$ cat config.mk
export PLATFORM = asap7
export DESIGN_NAME = seq_divider_20bit
export DESIGN_NICKNAME = d
export VERILOG_FILES = /design/src/rtl/seq_divider_20bit.sv
export SDC_FILE = /design/constraint.sdc
export NUM_CORES = 1
export LEC_CHECK = 0
export BUFFER_PORTS_ARGS = -buffer_cell BUFx4_ASAP7_75t_R
export CORE_MARGIN = 1
export CORE_UTILIZATION = 51
export CORNER = BC
export DETAILED_ROUTE_END_ITERATION = 6
export PLACE_DENSITY_LB_ADDON = 0.08
export RECOVER_POWER = 100
export SLEW_MARGIN = 10
export SYNTH_ARGS = -nofsm -noshare
export SYNTH_HDL_FRONTEND = slang
export SYNTH_SLANG_ARGS = --single-unit
export TNS_END_PERCENT = 100
$ cat constraint.sdc
# times in ps, capacitances in fF
create_clock -name clk -period 580 [get_ports clk]
set_input_delay 87 -clock clk [delete_from_list [all_inputs] [get_ports clk]]
set_output_delay 87 -clock clk [all_outputs]
set_load 1 [all_outputs]
$ cat src/rtl/seq_divider_20bit.sv
// Multi-cycle signed divider: restoring shift-and-subtract, one quotient bit per clock.
// The start/busy/done handshake drives it; quo/rem/dz/v are held until the next result.
module seq_divider_20bit #(
  parameter int unsigned WIDTH = 20
) (
  input  logic             clk,
  input  logic             rst_n,
  input  logic             start,
  input  logic [WIDTH-1:0] dividend,
  input  logic [WIDTH-1:0] divisor,
  output logic             busy,
  output logic             done,
  output logic [WIDTH-1:0] quo,
  output logic [WIDTH-1:0] rem,
  output logic             dz,
  output logic             v
);

  localparam int unsigned CW = $clog2(WIDTH);

  typedef enum logic [1:0] {IDLE, CALC, SIGN, DONE} state_t;

  state_t           state;
  logic [WIDTH:0]   r;
  logic [WIDTH:0]   dmag;
  logic [WIDTH-1:0] qm;
  logic [WIDTH-1:0] n_q;
  logic [CW-1:0]    cnt;
  logic             sn;
  logic             sq;
  logic             dz_p;
  logic             v_p;

  logic [WIDTH-1:0] nabs_c;
  logic [WIDTH-1:0] dabs_c;
  logic [WIDTH:0]   r_sh_c;
  logic [WIDTH+1:0] t_c;
  logic [WIDTH-1:0] quo_c;
  logic [WIDTH-1:0] rem_c;
  logic             ovf_c;

  // Magnitudes: the negation of -2^(WIDTH-1) reads correctly as an unsigned WIDTH-bit value.
  always_comb begin
    nabs_c = dividend[WIDTH-1] ? (~dividend + WIDTH'(1)) : dividend;
    dabs_c = divisor[WIDTH-1]  ? (~divisor + WIDTH'(1))  : divisor;
    r_sh_c = {r[WIDTH-1:0], qm[WIDTH-1]};
    t_c    = {1'b0, r_sh_c} - {1'b0, dmag};
    quo_c  = sq ? (~qm + WIDTH'(1)) : qm;
    rem_c  = sn ? (~r[WIDTH-1:0] + WIDTH'(1)) : r[WIDTH-1:0];
    ovf_c  = (dividend == {1'b1, {(WIDTH-1){1'b0}}}) && (&divisor);
  end

  always_ff @(posedge clk) begin
    if (!rst_n) begin
      state <= IDLE;
      busy  <= 1'b0;
      done  <= 1'b0;
      quo   <= '0;
      rem   <= '0;
      dz    <= 1'b0;
      v     <= 1'b0;
      r     <= '0;
      dmag  <= '0;
      qm    <= '0;
      n_q   <= '0;
      cnt   <= '0;
      sn    <= 1'b0;
      sq    <= 1'b0;
      dz_p  <= 1'b0;
      v_p   <= 1'b0;
    end else begin
      done <= 1'b0;
      case (state)
        IDLE: begin
          if (start) begin
            n_q   <= dividend;
            dmag  <= {1'b0, dabs_c};
            qm    <= nabs_c;
            r     <= '0;
            cnt   <= '0;
            sn    <= dividend[WIDTH-1];
            sq    <= dividend[WIDTH-1] ^ divisor[WIDTH-1];
            dz_p  <= (divisor == '0);
            v_p   <= ovf_c;
            busy  <= 1'b1;
            state <= (divisor == '0) ? SIGN : CALC;
          end
        end
        CALC: begin
          cnt <= cnt + CW'(1);
          if (!t_c[WIDTH+1]) begin
            r  <= t_c[WIDTH:0];
            qm <= {qm[WIDTH-2:0], 1'b1};
          end else begin
            r  <= r_sh_c;
            qm <= {qm[WIDTH-2:0], 1'b0};
          end
          if (cnt == CW'(WIDTH - 1)) state <= SIGN;
        end
        SIGN: begin
          quo   <= dz_p ? '0  : quo_c;
          rem   <= dz_p ? n_q : rem_c;
          dz    <= dz_p;
          v     <= dz_p ? 1'b0 : v_p;
          busy  <= 1'b0;
          done  <= 1'b1;
          state <= DONE;
        end
        DONE: begin
          state <= IDLE;
        end
        default: begin
          state <= IDLE;
        end
      endcase
    end
  end

endmodule

---- Yosys cells after proc, flatten, opt, wreduce, memory -nomap -nowiden ----
Index checks and enable logic that the tools add are counted.
operators by class
  reductions and logical operators ........ 10
  muxes and demuxes ....................... 22
  magnitude comparators ................... 0
  equality and inequality tests ........... 7
  shifts and indexed selects .............. 0
  div/mod/pow operators ................... 0
  bitwise logic cells ..................... 5
  add/sub/neg operators ................... 6
  $mul .................................... 0
operators by type and width
  operator                 count
  $mux W20                 9
  $add A20 B1 Y20 const B  4
  $not A20 Y20             4
  $pmux W20 S2             2
  $sub A21 B20 Y22         1
  $eq A20 B20 Y1 const B   1
  $logic_not A20 Y1        1
  $reduce_and A20 Y1       1
  $pmux W5 S2              1
  $pmux W2 S4              1
  $reduce_and A2 Y1        4
  $mux W2                  3
  $add A5 B1 Y5 const B    1
  $eq A5 B5 Y1 const B     1
  $mux W5                  1
  $eq A2 B2 Y1 const B     2
  $mux W1                  4
  $ne A2 B2 Y1 const B     2
  $reduce_bool A2 Y1       2
  $eq A2 B1 Y1 const B     1
  $logic_not A2 Y1         1
  $pmux W1 S2              1
  $logic_and A1 B1 Y1      1
  $xor A1 B1 Y1            1
word-level totals
  latch bits .............................. 0
  bits in read-only memories .............. 0
  input bits .............................. 43
  bits in registers ....................... 135
  memories kept ........................... 0
  RAM bits ................................ 0
  output and inout port bits .............. 44
  logic and storage cells ................. 66

---- Longest topological paths before layout ----
Gate-level depths: netlist of run 1.
  depth in word-level cells ............... 5
  depth in mapped cells ................... 11
  gate-level depth less buffers ........... 11

---- Worst setup path before layout of run 1 ----
Ideal clock, no wire load.
  path kind ............................... input-to-reg
  from .................................... input divisor[3]
  to ...................................... register state[0]
  slack ................................... 234.6 ps
  setup time .............................. 11.5 ps
  stages .................................. 9
  data arrival time ....................... 333.9 ps
  path buffers ............................ 0
  data required time ...................... 568.5 ps
  path through ............................ OR5x1 > OR3x1 > OR5x1 > OR2x2 > OR5x1 > OR5x1 > AO21x1 > NAND2x1 > AOI21x1
between the ends
  longest elaborated chain between the ends .. 4
RTL lines
  item                  RTL line  text
  from (decl)           10        input logic [WIDTH-1:0] divisor,
  $logic_not A20 Y1     86        state <= (divisor == '0) ? SIGN : CALC;
  $mux W2               86
  $mux W2               75        if (start) begin
  $pmux W2 S4           73        case (state)
  to (signal assigned)  86
  to (decl)             23        state_t state;
Every way passes these cells. The select of a mux whose other input is x is not followed.
A chain may end at the register's enable or synchronous reset.

---- Worst setup path in the final report of run 1 ----
  from .................................... register state[0]
  to ...................................... register qm[11]
between the ends
  longest elaborated chain between the ends .. 3
  elaborated cells on any way between the ends .. 6
  classes of those cells .................. eq/ne (2); mux (1); reduce/logical (3)
RTL lines
  item                                                                 RTL line  text
  $eq A2 B1 Y1 / $logic_not A2 Y1 (equally long branches)              73
  $reduce_bool A2 Y1 (no line) / $ne A2 B2 Y1 (equally long branches)  --
  $reduce_and A2 Y1 (no line)                                          --
  to (signal assigned)                                                 78        qm <= nabs_c;
  to (signal assigned)                                                 93        qm <= {qm[WIDTH-2:0], 1'b1};
  to (signal assigned)                                                 96        qm <= {qm[WIDTH-2:0], 1'b0};
  to (decl)                                                            26        logic [WIDTH-1:0] qm;
Parallel ways exist; a longest one is shown, timed or not.

==> results of run 1 <==
-- through the flow --
step	std cells	utilization, %
floorplan	1019	-
global placement	1150	55.0
detailed placement	1150	55.0
CTS	1182	57.8
global route	1182	57.8
finish	1182	57.8
-- flip-flops by register name (all words and copies together) (netlist names) --
name   cells
dz         1
done       1
cnt        5
rem       20
sq         1
dz_p       1
r         20
quo       20
qm        20
v_p        1
n_q       20
dmag      20
v          1
state      2
busy       1
-- cells by family (layout without fill, tap and decap cells) --
family | Yosys count | in the layout | share of synthesized area, %
buffers and inverters | 167 | 214 | 7.42
adders and majority gates | 13 | 13 | 1.37
DFF | 134 | 134 | 30.1
AOI/OAI and AO/OA | 295 | 295 | 26.3
xor gates and xnor gates | 110 | 110 | 13.6
and+or+nand+nor | 300 | 300 | 21.2
-- final cells by class --
class                   instances  share of cell area [%]
clock buffers                  23                    3.55
clock inverters                 9                    1.32
inverters                      93                    2.84
multi-input cells             718                    56.5
flip-flops and latches        134                    27.2
well taps                     116                    2.36
repair buffers                 89                    6.24
-- path summary, 6_finish.rpt --
kind         startpoint     end  slack, ps  cells past startpoint
max reg2reg    state[0]  qm[11]        170                      7
max            state[0]  qm[11]        170                      7
min              rem[3]  rem[3]         41                      1
min reg2reg      rem[3]  rem[3]         41                      1
-- Yosys cell counts, drive strengths merged --
master / n
OR2: 27
OR4: 7
NAND2: 65
OAI21: 12
INV: 93
AND5: 10
BUF: 74
OR3: 40
AO32: 24
AOI22: 1
NOR2: 32
OAI22: 18
FA: 1
AO31: 2
OA222: 5
DFFHQN: 134
OA211: 86
AO211: 1
XOR2: 30
AOI221: 1
AOI211: 12
AOI21: 11
AO33: 1
XNOR2: 80
AND2: 52
AO221: 4
MAJ: 12
AND3: 39
NAND3: 6
OR5: 9
AO21: 59
OA21: 54
AO22: 4
AND4: 13
-- power groups by stage --
stage          Sequential (mW)  Clock, mW  Combinational (mW)
2_1_floorplan            0.449          0               0.572
3_3_place_gp             0.473          0               0.625
3_5_place_dp             0.473          0               0.626
4_1_cts                  0.462      0.438               0.628
5_1_grt                  0.465      0.450               0.657
6_report                 0.462      0.436               0.633
-- routing by layer --
layer / share of wire, % / global-route usage (%)
M2: 44 / 28.8
M3: 45 / 19.8
M4: 9.2 / 3.26
M5: 1.3 / 1.72
M6: 0 / 0
M7: 0 / 0
-- worst max-delay path, cell delays in order (launching register included) --
cell and delay [ps]:
DFFHQNx1 76, INVx1 34, OR3x1 141, BUFx2 78, OA21x2 26, AO21x1 16, OA21x2 14, NOR2x1 7
==> flow_summary.yaml, run 1 <==
power:
  p_clk_share_pct: 28.5
  intPower_mw: 1.02
  p_seq_share_pct: 30.2
  p_leak_nw: 100
  p_total_mw: 1.53
  swShare_pct: 33.6
  p_comb_share_pct: 41.3
  powerDensity_mw_per_mm2: 10700
  vdd_ir_drop_max_uv: 3540
  switching_power_uw: 515
timing:
  worst_slack_ps: 170
  rsz0062_at_grt: "false"
  hold-worst-slack_ps: 40.5
  clock_skew_ps: 4.21
  setup_viol: 0
  tns_ps: 0
  post-route-period-util_pct: 70.7
  worstMarginPinSlew_ps: 330
  period_minus_slack_ps: 410
  fmax_ghz: 2.44
  slew_viol_final: 57
  hold_viol: 0
  slew_headroom_pct: -3.27
worst_setup_path:
  crit_type: "flip-flop to flip-flop"
  critical_path.max_fanout: 56
  critPathLaunchType: "flip-flop"
  cp-end-kind: "flip-flop"
  worstPathRequired_ps: 632
  arrival_ps: 463
final_layout:
  num-nets-final: 1097
  antenna-diode-count: 0
  final_cell_area_um2: 144
  num-fill-cells: 1348
  synthToLayoutAreaGrowth_pct: 10.6
  ff_latch_area_um2: 39.1
  final_common_cell: "DFFHQNx1"
  multiInputGateArea_um2: 81.1
  mostFrequentLayoutCells: "DFFHQNx1, INVx1, OA211x2, BUFx4, XNOR2x2"
  drive_gt1_share_pct: 43.8
die:
  dieArea_um2: 322
  die_x_um: 18.0
  core_um2: 249
  floorplan.initialDensity_pct: 52.2
  io_pins: 87
  die_h_um: 18.0
  std_cell_rows: 58
clock_tree:
  cts_tree: "done"
  clk_root_buffer_cell: "BUFx4"
  postCtsSetupBuffers: 0
  clock-sinks: 134
  clk_latency_ps: 63
  cts_inserted_buffers: 17
  path_clk_slew_ps: 13
  ctsHoldBuffers: 0
  clock_path_buffers: 2
  htree_levels: 4
  post_cts_resized: 0
logic_synthesis:
  yosys_warnings: 1
  synth_top_area_share_pct: 30.1
  ys_seq_elements: 134
  netlist_top_cells_area: "DFFHQNx1, XNOR2x2, OA211x2"
  synth_seq_area_share_pct: 30.1
  yosysTopAreaCell: "DFFHQNx1"
  yosys.cell_types.count: 39
  synthCells: 1019
  synth_fp_nets: 1063
  synth.avg_cell_area_um2: 0.127
  syn_area_um2: 130
place:
  port_buffers: 86
  dp_hpwl_um: 2120
  gp_congestion: 0.589
  pre_cts_ws_ps: 194
  dpl-instance-area_um2: 137
global_routing:
  grt_pass1_vias: 8197
  grt_pass1_wl_um: 4490
  grt_overflow: 0
  grt_start_max_net_pins: 114
  grt_usage_pct: 10.9
detailed_routing:
  routedLengthm2_um: 1300
  ant_nets: 0
  m4_length_um: 271
  avgRoutedWirePerCell_um: 2.48
  vias: 9478
  vias_per_cell: 8.02
  drcViolationCount: 0
  wl_m3_um: 1320
  drtIter0Drc: 223
  wl_um: 2930
  firstDrtPassIters: 4
min_path:
  min_path_type: "flip-flop to flip-flop"
run:
  drv_cap: 1
status:
  violations: "capacitance limit, slew limit"
  status: "finished with violations"
(Power assumes the default switching activity.)
==> inputs of run 2 (changes only) <==
- clock period: 580 -> 380 ps (I/O delays scaled with it)
==> flow_summary.yaml, run 2 (same netlist as run 1, synthesis figures left out) <==
status:
  status: "completed"
power:
  p_leak_nw: 101
  vdd_ir_drop_max_uv: 9010
  powerDensity_mw_per_mm2: 16100
clock_tree:
  path_clk_slew_ps: 13
  htree_levels: 4
  clk_latency_ps: 63
  postCtsSetupBuffers: 0
  clk_root_buffer_cell: "BUFx4"
  cts_inserted_buffers: 17
  cts_tree: "done"
  ctsHoldBuffers: 0
  post_cts_resized: 0
  clock-sinks: 134
  clock_path_buffers: 2
detailed_routing:
  firstDrtPassIters: 4
  ant_nets: 0
  vias_per_cell: 7.91
  wl_um: 2890
  routedLengthm2_um: 1280
  drtIter0Drc: 307
  m4_length_um: 278
  avgRoutedWirePerCell_um: 2.42
  wl_m3_um: 1290
  vias: 9436
  drcViolationCount: 0
worst_setup_path:
  arrival_ps: 388
  worstPathRequired_ps: 431
  cp-end-kind: "flip-flop"
  crit_type: "flip-flop to flip-flop"
  critical_path.max_fanout: 48
  critPathLaunchType: "flip-flop"
place:
  placedCellCount: 1161
  gp_congestion: 0.564
  port_buffers: 86
  pre_cts_ws_ps: 34.0
  dp_hpwl_um: 2140
final_layout:
  antenna-diode-count: 0
  num-nets-final: 1108
  ff_latch_area_um2: 39.1
  mostFrequentLayoutCells: "DFFHQNx1, INVx1, OA211x2, BUFx4, XNOR2x2"
  final_common_cell: "DFFHQNx1"
  synthToLayoutAreaGrowth_pct: 11.2
  num-fill-cells: 1327
  multiInputGateArea_um2: 81.1
  finalNonFillerCells: 1193
  drive_gt1_share_pct: 44.4
timing:
  clock_skew_ps: 4.12
  worst_slack_ps: 43.4
  rsz0062_at_grt: "false"
  slew_viol_final: 0
  fmax_ghz: 2.97
  worstMarginPinSlew_ps: 278
  period_minus_slack_ps: 337
  slew_headroom_pct: 13.3
  post-route-period-util_pct: 88.6
  hold-worst-slack_ps: 21.6
  tns_ps: 0
  setup_viol: 0
  hold_viol: 0
global_routing:
  grt_start_max_net_pins: 75
  grt_pass1_wl_um: 4430
  grt_pass1_vias: 8137
  grt_overflow: 0
  grt_usage_pct: 10.8
die:
  io_pins: 87
  floorplan.initialDensity_pct: 52.2
  die_h_um: 18.0
  die_x_um: 18.0
  dieArea_um2: 322
  std_cell_rows: 58
  core_um2: 249
min_path:
  min_path_type: "input pin to flip-flop"
run:
  drv_cap: 0
[run 2: cell count changes in the layout (fill, tap and decap cells not counted)]
cell          before  now
CKINVDCx8          0    1
BUFx12             1    0
BUFx6f             0    1
CKINVDCx6p67       1    0
INVx8              1    0
BUFx2              5   11
INVx3              0    1
INVx6              2    3
BUFx3              0    4
[run 2: stage by stage]
step | util (%) | power [mW] | area (um^2)
5_1_grt | 58.1 | 2.38 | 144
3_5_place_dp | 55.4 | 1.68 | 138
3_3_place_gp | 55.4 | 1.68 | 138
4_1_cts | 58.2 | 2.32 | 145
2_1_floorplan | - | 1.56 | 130
6_report | 58.1 | 2.32 | 144
[run 2: cell type report]
| cell class | instances | share of cell area (%) |
|---|---|---|
| Multi-Input combinational cell | 718 | 56.2 |
| Sequential cell | 134 | 27.1 |
| Timing Repair Buffer | 100 | 6.86 |
| Clock buffer | 22 | 3.37 |
| Inverter | 93 | 2.83 |
| Tap cell | 116 | 2.34 |
| Clock inverter | 10 | 1.32 |
[run 2: routing by layer]
layer | part of all wire (%) | global-route usage (%)
M7 | 0 | 0
M6 | 0 | 0
M5 | 1.5 | 1.99
M4 | 9.6 | 2.94
M3 | 45 | 19.0
M2 | 44 | 29.0
[run 2: worst paths after layout]
| path | start | end | slack [ps] | cells past startpoint |
|---|---|---|---|---|
| max | state[1] | dmag[14] | 43 | 5 |
| min reg2reg | rem[4] | rem[4] | 41 | 1 |
| min | dividend[4] | n_q[4] | 22 | 2 |
| max reg2reg | state[1] | dmag[14] | 43 | 5 |
[run 2: critical path, stage by stage (launching register included)]
cell      delay (ps)
DFFHQNx1          58
INVx1             37
OR3x1            125
BUFx2             62
NAND2x1           13
OA211x2           21
[run 2: report_power, final]
group	total [mW]	leakage [nW]	switching, mW	internal (mW)
Combinational	0.967	73.6	0.444	0.523
Sequential	0.701	21.9	0.0781	0.623
Clock	0.651	5.63	0.265	0.386
Total	2.32	101	0.787	1.53
==> inputs of run 3 (changes only) <==
- CORE_ASPECT_RATIO: unset -> 0.9
==> flow_summary.yaml, run 3 (same netlist as run 1, synthesis figures left out) <==
status:
  status: "completed"
final_layout:
  mostFrequentLayoutCells: "DFFHQNx1, INVx1, OA211x2, BUFx4, XNOR2x2"
  num-nets-final: 1114
  final_cell_area_um2: 145
  utilization_pct: 58.3
  antenna-diode-count: 0
  num-fill-cells: 1378
  drive_gt1_share_pct: 44.7
  synthToLayoutAreaGrowth_pct: 11.6
  multiInputGateArea_um2: 81.1
  final_common_cell: "DFFHQNx1"
  ff_latch_area_um2: 39.1
die:
  die_x_um: 18.8
  die_h_um: 17.1
  floorplan.initialDensity_pct: 52.2
  dieArea_um2: 322
  io_pins: 87
  std_cell_rows: 55
  core_um2: 249
timing:
  slew_viol_final: 0
  setup_viol: 0
  tns_ps: 0
  fmax_ghz: 2.91
  hold_viol: 0
  rsz0062_at_grt: "false"
  slew_headroom_pct: 48.8
  post-route-period-util_pct: 90.5
  worstMarginPinSlew_ps: 164
  clock_skew_ps: 5.54
  hold-worst-slack_ps: 19.4
  period_minus_slack_ps: 344
detailed_routing:
  wl_um: 2940
  vias_per_cell: 8.03
  drtIter0Drc: 291
  firstDrtPassIters: 4
  vias: 9579
  avgRoutedWirePerCell_um: 2.46
  ant_nets: 0
  drcViolationCount: 0
power:
  p_total_mw: 2.31
  powerDensity_mw_per_mm2: 15900
  vdd_ir_drop_max_uv: 4870
  p_leak_nw: 101
clock_tree:
  postCtsSetupBuffers: 0
  ctsHoldBuffers: 0
  cts_inserted_buffers: 17
  clock_path_buffers: 2
  path_clk_slew_ps: 14
  clk_latency_ps: 64
  post_cts_resized: 0
  cts_tree: "done"
  clk_root_buffer_cell: "BUFx4"
  htree_levels: 4
  clock-sinks: 134
worst_setup_path:
  r2r_setup_slack_ps: 36
  rr_worst_depth: 9
  cp-end-kind: "flip-flop"
  r2r-start: "r[4]"
  worstReg2RegEnd: "r[10]"
  critical_path.max_fanout: 16
  crit_end: "r[10]"
  crit_type: "flip-flop to flip-flop"
  arrival_ps: 401
  critPathLaunchType: "flip-flop"
  crit_start: "r[4]"
  worstPathRequired_ps: 438
run:
  drv_cap: 0
global_routing:
  grt_pass1_wl_um: 4500
  grt_pass1_vias: 8170
  grt_start_max_net_pins: 72
  grt_overflow: 0
  grt_usage_pct: 10.9
place:
  gp_congestion: 0.578
  dpl-instance-area_um2: 138
  port_buffers: 86
  dp_hpwl_um: 2180
min_path:
  min_path_type: "input pin to flip-flop"
==> run 3: worst max-delay path: stages, from the launching register on <==
cell and delay [ps]:
DFFHQNx1 50, INVx1 28, OA211x2 38, AO21x1 20, OR3x1 27, OA211x2 24, OR4x1 63, BUFx2 40
AND5x1 23, OR3x1 20
==> run 3: cell type report <==
cell class                      instances  area share, %
Tap cell                              110           2.21
Multi-Input combinational cell        718           56.0
Timing Repair Buffer                  106           7.14
Clock inverter                         13           1.91
Inverter                               93           2.82
Sequential cell                       134           27.0
Clock buffer                           19           2.93
==> run 3: worst min-delay path by stage <==
stage                            start  endpoint  slack, ps  cells past startpoint
final                      dividend[4]    n_q[4]         19                      2
after global routing       dividend[4]    n_q[4]         18                      2
after CTS                 dividend[11]   n_q[11]         20                      2
after detailed placement        rem[0]    rem[0]         41                      1
after global placement          rem[6]    rem[6]         40                      1
after floorplan                rem[11]   rem[11]         39                      1
==> run 3: power by group <==
part / internal [mW] / total [mW] / switching, mW / leakage, nW
Sequential: 0.623 / 0.698 / 0.0752 / 21.9
Combinational: 0.527 / 0.980 / 0.453 / 74.3
Clock: 0.350 / 0.628 / 0.279 / 5.36
Total: 1.50 / 2.31 / 0.807 / 101
==> run 3: per-stage QoR <==
step           setup slack [ps]  instances
2_1_floorplan              64.6       1019
5_1_grt                    30.3       1193
3_5_place_dp               32.2       1161
4_1_cts                    43.7       1193
3_3_place_gp               34.3       1161
6_report                   36.3       1193
==> run 3: metal layers <==
metal / vias up / GRT usage (%) / wire [um]
M1: 3683 / - / -
M2: 5294 / 30.4 / 1360
M3: 545 / 18.6 / 1270
M4: 55 / 2.55 / 260
M5: 2 / 2.08 / 42
M6: 0 / 0 / 0
M7: - / 0 / 0
